$ cat config.mk
export PLATFORM = asap7
export DESIGN_NAME = axi4_slave_bresp_scheduler
export DESIGN_NICKNAME = d
export VERILOG_FILES = /design/src/rtl/axi4_slave_bresp_scheduler.sv
export SDC_FILE = /design/constraint.sdc
export NUM_CORES = 1
export LEC_CHECK = 0
export BUFFER_PORTS_ARGS = -buffer_cell BUFx2_ASAP7_75t_R
export CELL_PAD_IN_SITES_DETAIL_PLACEMENT = 0
export CELL_PAD_IN_SITES_GLOBAL_PLACEMENT = 2
export CORE_AREA = 1 1 13.7 13.9
export CORNER = BC
export DETAILED_ROUTE_END_ITERATION = 12
export DIE_AREA = 0 0 14.7 14.9
export PLACE_DENSITY = 0.94
export SETUP_SLACK_MARGIN = 10.0
export SLEW_MARGIN = 20
export SYNTH_ARGS = -nofsm -noshare
export SYNTH_HDL_FRONTEND = slang
export SYNTH_SLANG_ARGS = --single-unit
$ cat constraint.sdc
# times in ps, capacitances in fF
create_clock -name aclk -period 630 [get_ports aclk]
set_input_delay 31.5 -clock aclk [delete_from_list [all_inputs] [get_ports aclk]]
set_output_delay 31.5 -clock aclk [all_outputs]
set_load 1 [all_outputs]
$ cat src/rtl/axi4_slave_bresp_scheduler.sv
// ---------------------------------------------------------------------------
// axi4_slave_bresp_scheduler
//
// Purpose:
//   Write-response scheduler for the AXI4 slave agent/BFM. Write completions
//   (BID, BRESP, QoS) are collected into a compacting queue. Index 0 is always
//   the oldest entry. A B-channel holding register (bvalid/bid/bresp) is
//   reloaded from the queue whenever it is free or being handshaken.
//   Selection follows resp_mode:
//     2'b00 / 2'b01 : in order (index 0)
//     2'b10 / 2'b11 : write out-of-order. The lowest index whose ID differs
//                     from the last issued ID wins. If there is none,
//                     index 0 wins.
//   Any entry picked this way is the oldest of its ID, so per-ID order holds.
//
// Optional feature (macro AXI4_BRESP_QOS_EN):
//   In the out-of-order modes, the pick is the highest-QoS entry among those
//   that are the oldest of their ID. Ties go to the lowest index. The
//   last-ID rule is not used. Without the macro, cmp_qos is ignored.
//
// Ports:
//   aclk, areset            clock, synchronous active-high reset
//   resp_mode[1:0]          response ordering mode, sampled at each load
//   cmp_valid/cmp_ready     completion handshake
//   cmp_id/cmp_resp/cmp_qos completion payload
//   bvalid/bready/bid/bresp AXI4 B channel
//   count                   queued entries (holding register excluded)
//   empty/full              count == 0 / count == DEPTH
// ---------------------------------------------------------------------------
module axi4_slave_bresp_scheduler #(
    parameter int ID_WIDTH  = 4,
    parameter int DEPTH     = 8,
    parameter int CNT_WIDTH = 5
) (
    input  logic                 aclk,
    input  logic                 areset,
    input  logic [1:0]           resp_mode,
    input  logic                 cmp_valid,
    output logic                 cmp_ready,
    input  logic [ID_WIDTH-1:0]  cmp_id,
    input  logic [1:0]           cmp_resp,
    input  logic [3:0]           cmp_qos,
    output logic                 bvalid,
    input  logic                 bready,
    output logic [ID_WIDTH-1:0]  bid,
    output logic [1:0]           bresp,
    output logic [CNT_WIDTH-1:0] count,
    output logic                 empty,
    output logic                 full
);

    localparam int IDX_W = (DEPTH > 1) ? $clog2(DEPTH) : 1;

    // Queue storage
    logic [ID_WIDTH-1:0]  r_id   [DEPTH];
    logic [1:0]           r_resp [DEPTH];
    logic [CNT_WIDTH-1:0] r_count;

    // Holding register and last issued ID
    logic                 r_bvalid;
    logic [ID_WIDTH-1:0]  r_bid;
    logic [1:0]           r_bresp;
    logic [ID_WIDTH-1:0]  r_last_id;

    logic [ID_WIDTH-1:0]  w_id_next   [DEPTH];
    logic [1:0]           w_resp_next [DEPTH];
    logic [DEPTH-1:0]     w_valid;
    logic                 w_push;
    logic                 w_load;
    logic                 w_found;
    logic [IDX_W-1:0]     w_sel;
    logic [CNT_WIDTH-1:0] w_wr_idx;

    assign cmp_ready = (r_count != CNT_WIDTH'(DEPTH)) && !areset;
    assign w_push    = cmp_valid && cmp_ready;
    // The holding register takes a new entry when it is empty or draining.
    assign w_load    = (r_count != '0) && (!r_bvalid || bready);
    // A same-cycle push lands after compaction.
    assign w_wr_idx  = r_count - CNT_WIDTH'(w_load);

    assign bvalid = r_bvalid;
    assign bid    = r_bid;
    assign bresp  = r_bresp;
    assign count  = r_count;
    assign empty  = (r_count == '0);
    assign full   = (r_count == CNT_WIDTH'(DEPTH));

    // Occupancy mask, based on the count before this cycle's push.
    generate
        for (genvar gi = 0; gi < DEPTH; gi++) begin : g_valid
            assign w_valid[gi] = (CNT_WIDTH'(gi) < r_count);
        end
    endgenerate

`ifdef AXI4_BRESP_QOS_EN
    logic [3:0]       r_qos      [DEPTH];
    logic [3:0]       w_qos_next [DEPTH];
    logic [DEPTH-1:0] w_elig;
    logic [3:0]       w_best;
    logic             w_unused_last;

    // The last-ID rule does not apply in this build.
    assign w_unused_last = ^r_last_id;

    // Only the oldest entry of each ID may be picked.
    always_comb begin
        for (int i = 0; i < DEPTH; i++) begin
            w_elig[i] = w_valid[i];
            for (int j = 0; j < i; j++) begin
                if (w_valid[j] && (r_id[j] == r_id[i])) begin
                    w_elig[i] = 1'b0;
                end
            end
        end
    end

    // Highest QoS wins. The strict compare keeps ties on the lowest index.
    always_comb begin
        w_sel   = '0;
        w_best  = '0;
        w_found = 1'b0;
        if (resp_mode[1]) begin
            for (int i = 0; i < DEPTH; i++) begin
                if (w_elig[i] && (!w_found || (r_qos[i] > w_best))) begin
                    w_sel   = IDX_W'(i);
                    w_best  = r_qos[i];
                    w_found = 1'b1;
                end
            end
        end
    end
`else
    logic w_unused_qos;

    assign w_unused_qos = ^cmp_qos;

    // Pick the first entry whose ID differs from the last issued ID.
    // That entry is the oldest of its ID, because every earlier entry
    // carries last_id.
    always_comb begin
        w_sel   = '0;
        w_found = 1'b0;
        if (resp_mode[1]) begin
            for (int i = 0; i < DEPTH; i++) begin
                if (!w_found && w_valid[i] && (r_id[i] != r_last_id)) begin
                    w_sel   = IDX_W'(i);
                    w_found = 1'b1;
                end
            end
        end
    end
`endif

    // Compaction: on a load, entries at or above the selected index shift
    // down by one. The push then writes at the post-compaction tail.
    always_comb begin
        int src;
        for (int i = 0; i < DEPTH; i++) begin
            src = (i == DEPTH - 1) ? i : i + 1;
            w_id_next[i]   = r_id[i];
            w_resp_next[i] = r_resp[i];
`ifdef AXI4_BRESP_QOS_EN
            w_qos_next[i]  = r_qos[i];
`endif
            if (w_load && (IDX_W'(i) >= w_sel)) begin
                w_id_next[i]   = r_id[src];
                w_resp_next[i] = r_resp[src];
`ifdef AXI4_BRESP_QOS_EN
                w_qos_next[i]  = r_qos[src];
`endif
            end
            if (w_push && (w_wr_idx == CNT_WIDTH'(i))) begin
                w_id_next[i]   = cmp_id;
                w_resp_next[i] = cmp_resp;
`ifdef AXI4_BRESP_QOS_EN
                w_qos_next[i]  = cmp_qos;
`endif
            end
        end
    end

    always_ff @(posedge aclk) begin
        if (areset) begin
            for (int i = 0; i < DEPTH; i++) begin
                r_id[i]   <= '0;
                r_resp[i] <= '0;
`ifdef AXI4_BRESP_QOS_EN
                r_qos[i]  <= '0;
`endif
            end
            r_count   <= '0;
            r_bvalid  <= 1'b0;
            r_bid     <= '0;
            r_bresp   <= '0;
            r_last_id <= '0;
        end else begin
            for (int i = 0; i < DEPTH; i++) begin
                r_id[i]   <= w_id_next[i];
                r_resp[i] <= w_resp_next[i];
`ifdef AXI4_BRESP_QOS_EN
                r_qos[i]  <= w_qos_next[i];
`endif
            end
            r_count <= r_count + CNT_WIDTH'(w_push) - CNT_WIDTH'(w_load);
            if (w_load) begin
                r_bvalid  <= 1'b1;
                r_bid     <= r_id[w_sel];
                r_bresp   <= r_resp[w_sel];
                r_last_id <= r_id[w_sel];
            end else if (bready) begin
                r_bvalid  <= 1'b0;
            end
        end
    end

endmodule

==> impl_metrics.json, run 1 <==
{
  "overflow": 0,
  "netlist_area_um2": 67.9,
  "max_slew_margin_pct": 49.2,
  "r2r-end": "r_id[4][2]",
  "worst-path-stages": 8,
  "cp_max_fo": 15,
  "core_area_um2": 160,
  "cts_tree": "built",
  "cts_resized": 0,
  "grt_setup_unrepaired": "no",
  "die_w_um": 14.7,
  "fill_cells": 806,
  "hold_slack_ps": 8.54,
  "grt_start_max_net_pins": 44,
  "hold_viol": 0,
  "synth_cells": 561,
  "syn-num-nets": 578,
  "postCtsSetupBuffers": 0,
  "powerDensity_nw_per_um2": 18500,
  "syn-mean-instance-area_um2": 0.121,
  "rows": 47,
  "totalWireLength_um": 1500,
  "synth_ff_type": "DFFHQNx1",
  "drc": 0,
  "boundaryPins": 31,
  "setup_viol_count_final": 0,
  "cp_slowest_cell": "DFFHQNx1",
  "mostFrequentLayoutCells": "NAND2x1 (77), DFFHQNx1 (60), OA21x2 (45)",
  "drt-initial-drc-count": 128,
  "crit_arrival_ps": 471,
  "grt_pass1_vias": 4324,
  "grt_usage_pct": 8.56,
  "fin_skew_ps": 3.04,
  "cp_num_buf_inv": 1,
  "path_cells": "XOR2x2, OR4x1, AOI211x1, INVx1, AO21x1, AO221x1, OA211x2, OA21x2",
  "async_reset_ff_share_pct": 0,
  "clock_latency_ps": 48,
  "p_leak_nw": 45.4,
  "ff2ff_path_depth": 8,
  "critPathLaunchType": "flop",
  "layout-drive-gt1-share_pct": 37.1,
  "critical-path-top-delay-family": "compound AO/OA/AOI/OAI gates",
  "path_class": "reg -> reg",
  "ys_ff_latch": 60,
  "start_util_pct": 42.3,
  "hold_buffers": 0,
  "mostFrequentLayoutCell": "NAND2x1",
  "yosysSeqAreaShare_pct": 25.8,
  "period_needed_ps": 426,
  "cp-endpoint": "r_id[4][2]",
  "ys_warn_count": 1,
  "die_y_um": 14.9,
  "num_antenna_cells": 0,
  "end_kind": "flop",
  "max_cap_viol_count": 0,
  "dr_total_vias": 4926,
  "hold_path.class": "in -> reg",
  "vias_per_cell": 7.59,
  "peakVddDrop_v": 0.00412,
  "fin_setup_tns_ps": 0,
  "area_growth_pct": 3.82,
  "multi_input_area_um2": 44.3,
  "rrSetupSlack_ps": 204,
  "synthDistinctLibCells": 36,
  "grt_pass1_wl_um": 2330,
  "max_stage_delay_ps": 70,
  "fin_crit_sh_pct": 67.6,
  "worstMarginPinSlew_ps": 163,
  "r2r-start": "bid[0]",
  "startpoint": "bid[0]",
  "dieArea_um2": 219,
  "cts-buffers-inserted": 9,
  "slew_violations": 0,
  "dp.final_hpwl_um": 1090,
  "drtPass1Iterations": 4,
  "clock-root-buffer": "BUFx4",
  "fin_nets": 567,
  "cts.htree.levels": 3,
  "crit_required_ps": 676,
  "clk_pin_slew_worst_paths_ps": 17,
  "cts_buffer_depth": 2,
  "fmax_ghz": 2.35,
  "cts.sinks": 60,
  "io_buffers": 25,
  "gp_congestion": 0.624,
  "ant_nets": 0,
  "routedWlPerCell_um": 2.30,
  "seq_area_um2": 17.5,
  "outcome": "complete, no violations",
  "fin_util_pct": 44.0
}
report_power, final:
part	leakage (nW)	internal (W)	switching, W
registers	9.79	0.000224	0.0000749
clock network	1.81	0.0000798	0.0000602
logic	33.8	0.000406	0.000462
registers in the layout (all words and copies together) (netlist names):
register,cells
bid,4
r_resp,16
bresp,2
r_id,32
bvalid,1
count,5
layer usage:
metal  up-vias  share of wire, %  wire length [um]  global-route usage [%]
M1        1928                 -                 -                       -
M4          42               8.1               121                    2.08
M2        2700                40               601                    20.2
M3         256                49               734                    16.9
M7           -                 0                 0                       0
M5           0               2.4                36                    2.36
M6           0                 0                 0                       0
kinds of logic (layout without fill, tap and decap cells):
group,Yosys count,after routing,share of synthesized area (%)
simple gates,199,199,26.8
compound gates,174,174,29.6
buf+inv,91,85,8.96
flops,60,60,25.8
xor+xnor,36,36,8.53
fa+ha+maj,1,1,0.301
how the worst min path moves through the flow:
stage	from	end	slack, ps	cells past startpoint
global placement	r_resp[6][1]	r_resp[6][1]	49	2
finish	cmp_resp[1]	r_resp[5][1]	9	2
global route	cmp_resp[1]	r_resp[5][1]	8	2
detailed placement	r_resp[6][1]	r_resp[6][1]	50	2
CTS	cmp_id[3]	r_id[5][3]	8	2
floorplan	cmp_id[3]	r_id[5][3]	34	1
area by class of cell:
type                            instances  area share (%)
Timing Repair Buffer                   26            2.71
Sequential cell                        60            24.8
Inverter                               43            2.69
Clock inverter                          3           0.393
Multi-Input combinational cell        410            62.9
Clock buffer                           13            2.63
Tap cell                               94            3.89
cells in the mapped netlist, types with 9 or more instances:
master / number / area, um2
NAND2x1: 77 / 6.74
DFFHQNx1: 60 / 17.5
OA21x2: 45 / 4.59
INVx1: 42 / 1.84
OA211x2: 35 / 4.08
BUFx2: 31 / 2.26
NOR2x1: 28 / 2.45
AO21x1: 24 / 2.10
AND3x1: 22 / 1.92
AND2x2: 20 / 1.75
XOR2x2: 20 / 3.21
OAI21x1: 17 / 1.98
OR2x2: 16 / 1.40
XNOR2x2: 15 / 2.41
OR4x1: 14 / 1.43
AO32x1: 13 / 1.52
AOI22x1: 9 / 1.31
BUFx3: 9 / 0.787
OR3x1: 9 / 0.787
stage by stage:
step	power (W)	setup WS, ps	cells	cell area [um2]
floorplan	0.00113	339	561	67.9
global placement	0.00116	212	633	68.4
detailed placement	0.00117	207	633	68.4
CTS	0.00131	208	649	70.5
global route	0.00136	191	649	70.5
finish	0.00131	204	649	70.5
No activity file was read; power rests on OpenSTA's default activity.
==> inputs of run 2 (changes only) <==
CORE_AREA = 1 1 14.9 15.1   (was 1 1 13.7 13.9)
DIE_AREA = 0 0 15.9 16.1   (was 0 0 14.7 14.9)
PLACE_DENSITY = 0.85   (was 0.94)
clock period = 380 ps   (was 630 ps; I/O delays follow)
==> run 2 against run 1 <==
  * Cell area up 1.8%
  * Cell count grew 3.1%
  * Sequential power up 64%
  * Critical path depth did not move
  * Die area is 17% higher
  * Maximum frequency rose by 24%
  * Clock skew is 0.054 ps lower
  * Critical path type unchanged
==> impl_metrics.json, run 2 (synthesis gave the netlist of run 1 again) <==
{
  "dieArea_um2": 256,
  "end_kind": "flop",
  "die_y_um": 16.1,
  "place_inst": 647,
  "final_cell_area_um2": 71.7,
  "io_buffers": 25,
  "max_cap_viol_count": 0,
  "path_cells": "XOR2x2, OR4x1, AO22x1, AO221x1, AO21x1, AO221x1, OA211x2, OA21x2",
  "max_stage_delay_ps": 69,
  "crit_required_ps": 425,
  "totalWireLength_um": 1560,
  "drc": 0,
  "fill_cells": 925,
  "finalNonFillerCells": 669,
  "grt_pass1_vias": 4431,
  "cts.sinks": 60,
  "slew_violations": 0,
  "boundaryPins": 31,
  "cts_resized": 0,
  "period_needed_ps": 342,
  "fin_crit_sh_pct": 90.1,
  "grtUsagem3_pct": 14.7,
  "startpoint": "bid[2]",
  "grt_pass1_wl_um": 2400,
  "core_area_um2": 190,
  "mostFrequentLayoutCell": "NAND2x1",
  "clock-root-buffer": "BUFx4",
  "routedWlPerCell_um": 2.34,
  "die_w_um": 15.9,
  "layout-drive-gt1-share_pct": 38.4,
  "cts.htree.levels": 3,
  "mostFrequentLayoutCells": "NAND2x1 (77), DFFHQNx1 (60), OA21x2 (45)",
  "grt_setup_unrepaired": "no",
  "power_w": 0.00220,
  "cp_slowest_cell": "DFFHQNx1",
  "path_class": "reg -> reg",
  "worstMarginPinSlew_ps": 148,
  "ant_nets": 0,
  "overflow": 0,
  "p_leak_nw": 46.2,
  "dr_total_vias": 4981,
  "rows": 51,
  "fmax_ghz": 2.92,
  "grt_start_max_net_pins": 43,
  "clock_latency_ps": 47,
  "clk_pin_slew_worst_paths_ps": 16,
  "peakVddDrop_v": 0.00980,
  "cp_max_fo": 12,
  "hold_path.class": "in -> reg",
  "area_growth_pct": 5.69,
  "fin_nets": 579,
  "fin_skew_ps": 2.98,
  "gp_congestion": 0.570,
  "worstHoldStart": "areset",
  "cts_tree": "built",
  "place_area_um2": 69.1,
  "hold_viol": 0,
  "largest_register": "r_id",
  "crit_arrival_ps": 388,
  "r2r-start": "bid[2]",
  "critPathLaunchType": "flop",
  "drt-initial-drc-count": 160,
  "outcome": "complete, no violations",
  "vias_per_cell": 7.45,
  "grt_util_m4_pct": 2.19,
  "num_antenna_cells": 0,
  "crit_top_cell": "AO221x1",
  "largest_register_ffs": 32,
  "setup_viol_count_final": 0,
  "dp.final_hpwl_um": 1140,
  "cts_buffer_depth": 2,
  "top_usage_layer": "M2",
  "grt_usage_pct": 7.56,
  "start_util_pct": 35.7,
  "powerDensity_nw_per_um2": 30600,
  "use_m2_pct": 18.6,
  "drtPass1Iterations": 4,
  "cts-buffers-inserted": 9,
  "fin_setup_tns_ps": 0,
  "max_slew_margin_pct": 53.9
}
## run 2: metrics by stage
step	setup WS, ps	hold slack, ps	util (%)
2_1_floorplan	88.8	21.6	-
3_3_place_gp	40.7	48.4	36.3
3_5_place_dp	39.9	48.7	36.3
4_1_cts	42.0	0.481	37.7
5_1_grt	31.5	1.39	37.7
6_report	37.5	2.30	37.7
## run 2: final timing paths
check            endpoint  slack [ps]  cells past startpoint
max          r_resp[4][0]          38                      8
min              count[4]           2                      2
max reg2reg  r_resp[4][0]          38                      8
min reg2reg  r_resp[6][1]          51                      2
## run 2: power by group
group / internal, W / switching [W] / total (W)
Sequential: 0.000372 / 0.000118 / 0.000490
Combinational: 0.000686 / 0.000783 / 0.00147
Clock: 0.000144 / 0.0000932 / 0.000237
## run 2: worst max-delay path, delay by kind of cell (launching register included)
kind / cells / cell delay (ps)
DFF: 1 / 69
and+or+nand+nor: 1 / 33
xor gates and xnor gates: 1 / 35
AOI/OAI and AO/OA: 6 / 196
## run 2: routing by layer
metal | up-vias | routed length (um)
M1 | 1951 | -
M2 | 2764 | 660
M6 | 0 | 0
M5 | 0 | 27
M4 | 32 | 118
M7 | - | 0
M3 | 234 | 757
## run 2: layout make-up
type / count / area, um2 / area share (%)
Clock inverter: 1 / 0.0729 / 0.102
Inverter: 43 / 1.90 / 2.64
Multi-Input combinational cell: 410 / 44.3 / 61.8
Sequential cell: 60 / 17.5 / 24.4
Clock buffer: 15 / 2.13 / 2.97
Tap cell: 102 / 2.97 / 4.15
Timing Repair Buffer: 38 / 2.87 / 4.00
## run 2: what timing repair did
item / CTS / global route
setup endpoints to repair: 0 / 0
setup buffers: 0 / 0
hold endpoints to repair: 5 / 1
hold buffers: 5 / 1
==> inputs of run 3 (changes only) <==
CORE_AREA = 0.8 0.8 14.5 14.7   (was 1 1 14.9 15.1)
CTS_BUF_LIST = BUFx2_ASAP7_75t_R BUFx4_ASAP7_75t_R BUFx8_ASAP7_75t_R   (was not set)
DIE_AREA = 0 0 15.3 15.5   (was 0 0 15.9 16.1)
PLACE_DENSITY = 0.87   (was 0.85)
==> run 3 against run 2 <==
  * Clock skew is 0.88 ps higher
  * Largest cell class unchanged
  * Register-to-register slack got worse by 4 ps
  * First-iteration DRC count decreased by 32%
  * Sequential power about the same
  * Cell area is 0.89% lower
  * Die area fell by 7.4%
  * Cell count increased by 0.15%
  * Sequential cell count did not move
==> impl_metrics.json, run 3 (synthesis gave the netlist of run 1 again) <==
{
  "peakVddDrop_v": 0.00739,
  "overflow": 0,
  "cts_resized": 0,
  "fill_cells": 940,
  "cts.sinks": 60,
  "cts_buffer_depth": 2,
  "postCtsSetupBuffers": 0,
  "die_w_um": 15.3,
  "hold_viol": 0,
  "setup_viol_count_final": 0,
  "grt_setup_unrepaired": "no",
  "io_buffers": 25,
  "core_area_um2": 188,
  "wl_m4_um": 117,
  "fin_crit_sh_pct": 91.1,
  "gp_congestion": 0.573,
  "area_growth_pct": 4.75,
  "crit_required_ps": 425,
  "outcome": "complete, no violations",
  "clk_pin_slew_worst_paths_ps": 17,
  "cts-buffers-inserted": 9,
  "num_antenna_cells": 0,
  "die_y_um": 15.5,
  "drt-initial-drc-count": 109,
  "wl_m2_um": 620,
  "dp.final_hpwl_um": 1150,
  "drtPass1Iterations": 4,
  "fin_setup_tns_ps": 0,
  "end_kind": "flop",
  "fin_skew_ps": 3.86,
  "boundaryPins": 31,
  "crit_arrival_ps": 392,
  "mostFrequentLayoutCells": "NAND2x1 (77), DFFHQNx1 (60), OA21x2 (45)",
  "path_class": "reg -> reg",
  "powerDensity_nw_per_um2": 30000,
  "place_area_um2": 69.2,
  "start_util_pct": 36.1,
  "ant_nets": 0,
  "final_cell_area_um2": 71.1,
  "fin_nets": 580,
  "largest_register": "r_id",
  "power_w": 0.00213,
  "critPathLaunchType": "flop",
  "layout-drive-gt1-share_pct": 38.6,
  "clock-root-buffer": "BUFx4",
  "dp_slack_ps": 38.9,
  "grt_usage_pct": 8.13,
  "slew_violations": 0,
  "routedWlPerCell_um": 2.34,
  "p_leak_nw": 45.5,
  "fmax_ghz": 2.89,
  "drc": 0,
  "max_cap_viol_count": 0,
  "final.setup.worst_slack_ps": 33.6,
  "cts_tree": "built",
  "dr_total_vias": 5085,
  "grt_pass1_wl_um": 2390,
  "hold_path.class": "in -> reg",
  "max_slew_margin_pct": 53.4,
  "vias_per_cell": 7.59,
  "clock_latency_ps": 48,
  "grt_start_max_net_pins": 43,
  "cts.htree.levels": 3,
  "largest_register_ffs": 32,
  "totalWireLength_um": 1570,
  "period_needed_ps": 346,
  "cp_max_fo": 12,
  "rows": 51,
  "dieArea_um2": 237,
  "m3_length_um": 788,
  "mostFrequentLayoutCell": "NAND2x1",
  "worstMarginPinSlew_ps": 149,
  "grt_pass1_vias": 4479
}
==> run 3: changes by cell type in the layout (fill, tap and decap cells not counted), sizes merged <==
cell	before	now
INV	44	49
BUF	53	49
==> run 3: worst paths after layout <==
| kind | from | end | slack [ps] | cells past startpoint |
|---|---|---|---|---|
| max reg2reg | bid[2] | r_id[4][0] | 34 | 8 |
| min reg2reg | r_resp[6][1] | r_resp[6][1] | 50 | 2 |
| min | areset | count[4] | 3 | 2 |
| max | bid[2] | r_id[4][0] | 34 | 8 |
==> run 3: per-stage QoR <==
stage	hold slack, ps	cells	util (%)
global route	2.73	670	37.8
detailed placement	49.1	648	36.8
floorplan	21.6	561	-
CTS	0.813	670	37.8
finish	2.56	670	37.8
global placement	48.5	648	36.8
==> run 3: report_power, final <==
part / internal [W] / leakage (nW) / switching [W]
Sequential: 0.000372 / 9.79 / 0.000120
Clock: 0.0000685 / 1.07 / 0.000100
Combinational: 0.000688 / 34.6 / 0.000786
==> run 3: worst max-delay path, cell delays in order (launching register included) <==
cell and delay (ps):
DFFHQNx1 72, XOR2x2 35, OR4x1 33, AO22x1 23
AO221x1 41, AO21x1 25, AO221x1 47, OA211x2 44
OA21x2 17
==> run 3: routing by layer <==
metal / vias up / track usage [%] / part of all wire [%]
M3: 279 / 16.7 / 50
M5: 2 / 2.26 / 2.4
M6: 0 / 0 / 0.13
M2: 2803 / 19.0 / 40
M1: 1954 / - / -
M7: - / 0 / 0
M4: 47 / 1.41 / 7.5
==> run 3: cell type report <==
type / count / area [um2] / share of cell area (%)
Inverter: 43 / 1.90 / 2.67
Tap cell: 102 / 2.97 / 4.18
Clock inverter: 6 / 0.481 / 0.677
Timing Repair Buffer: 39 / 2.96 / 4.16
Clock buffer: 10 / 0.991 / 1.39
Sequential cell: 60 / 17.5 / 24.6
Multi-Input combinational cell: 410 / 44.3 / 62.3
==> run 3: timing repair <==
| item | in CTS | in global routing |
|---|---|---|
| hold endpoints to repair | 6 | 0 |
| hold buffers | 6 | 0 |
| endpoints found under the setup margin | 0 | 0 |
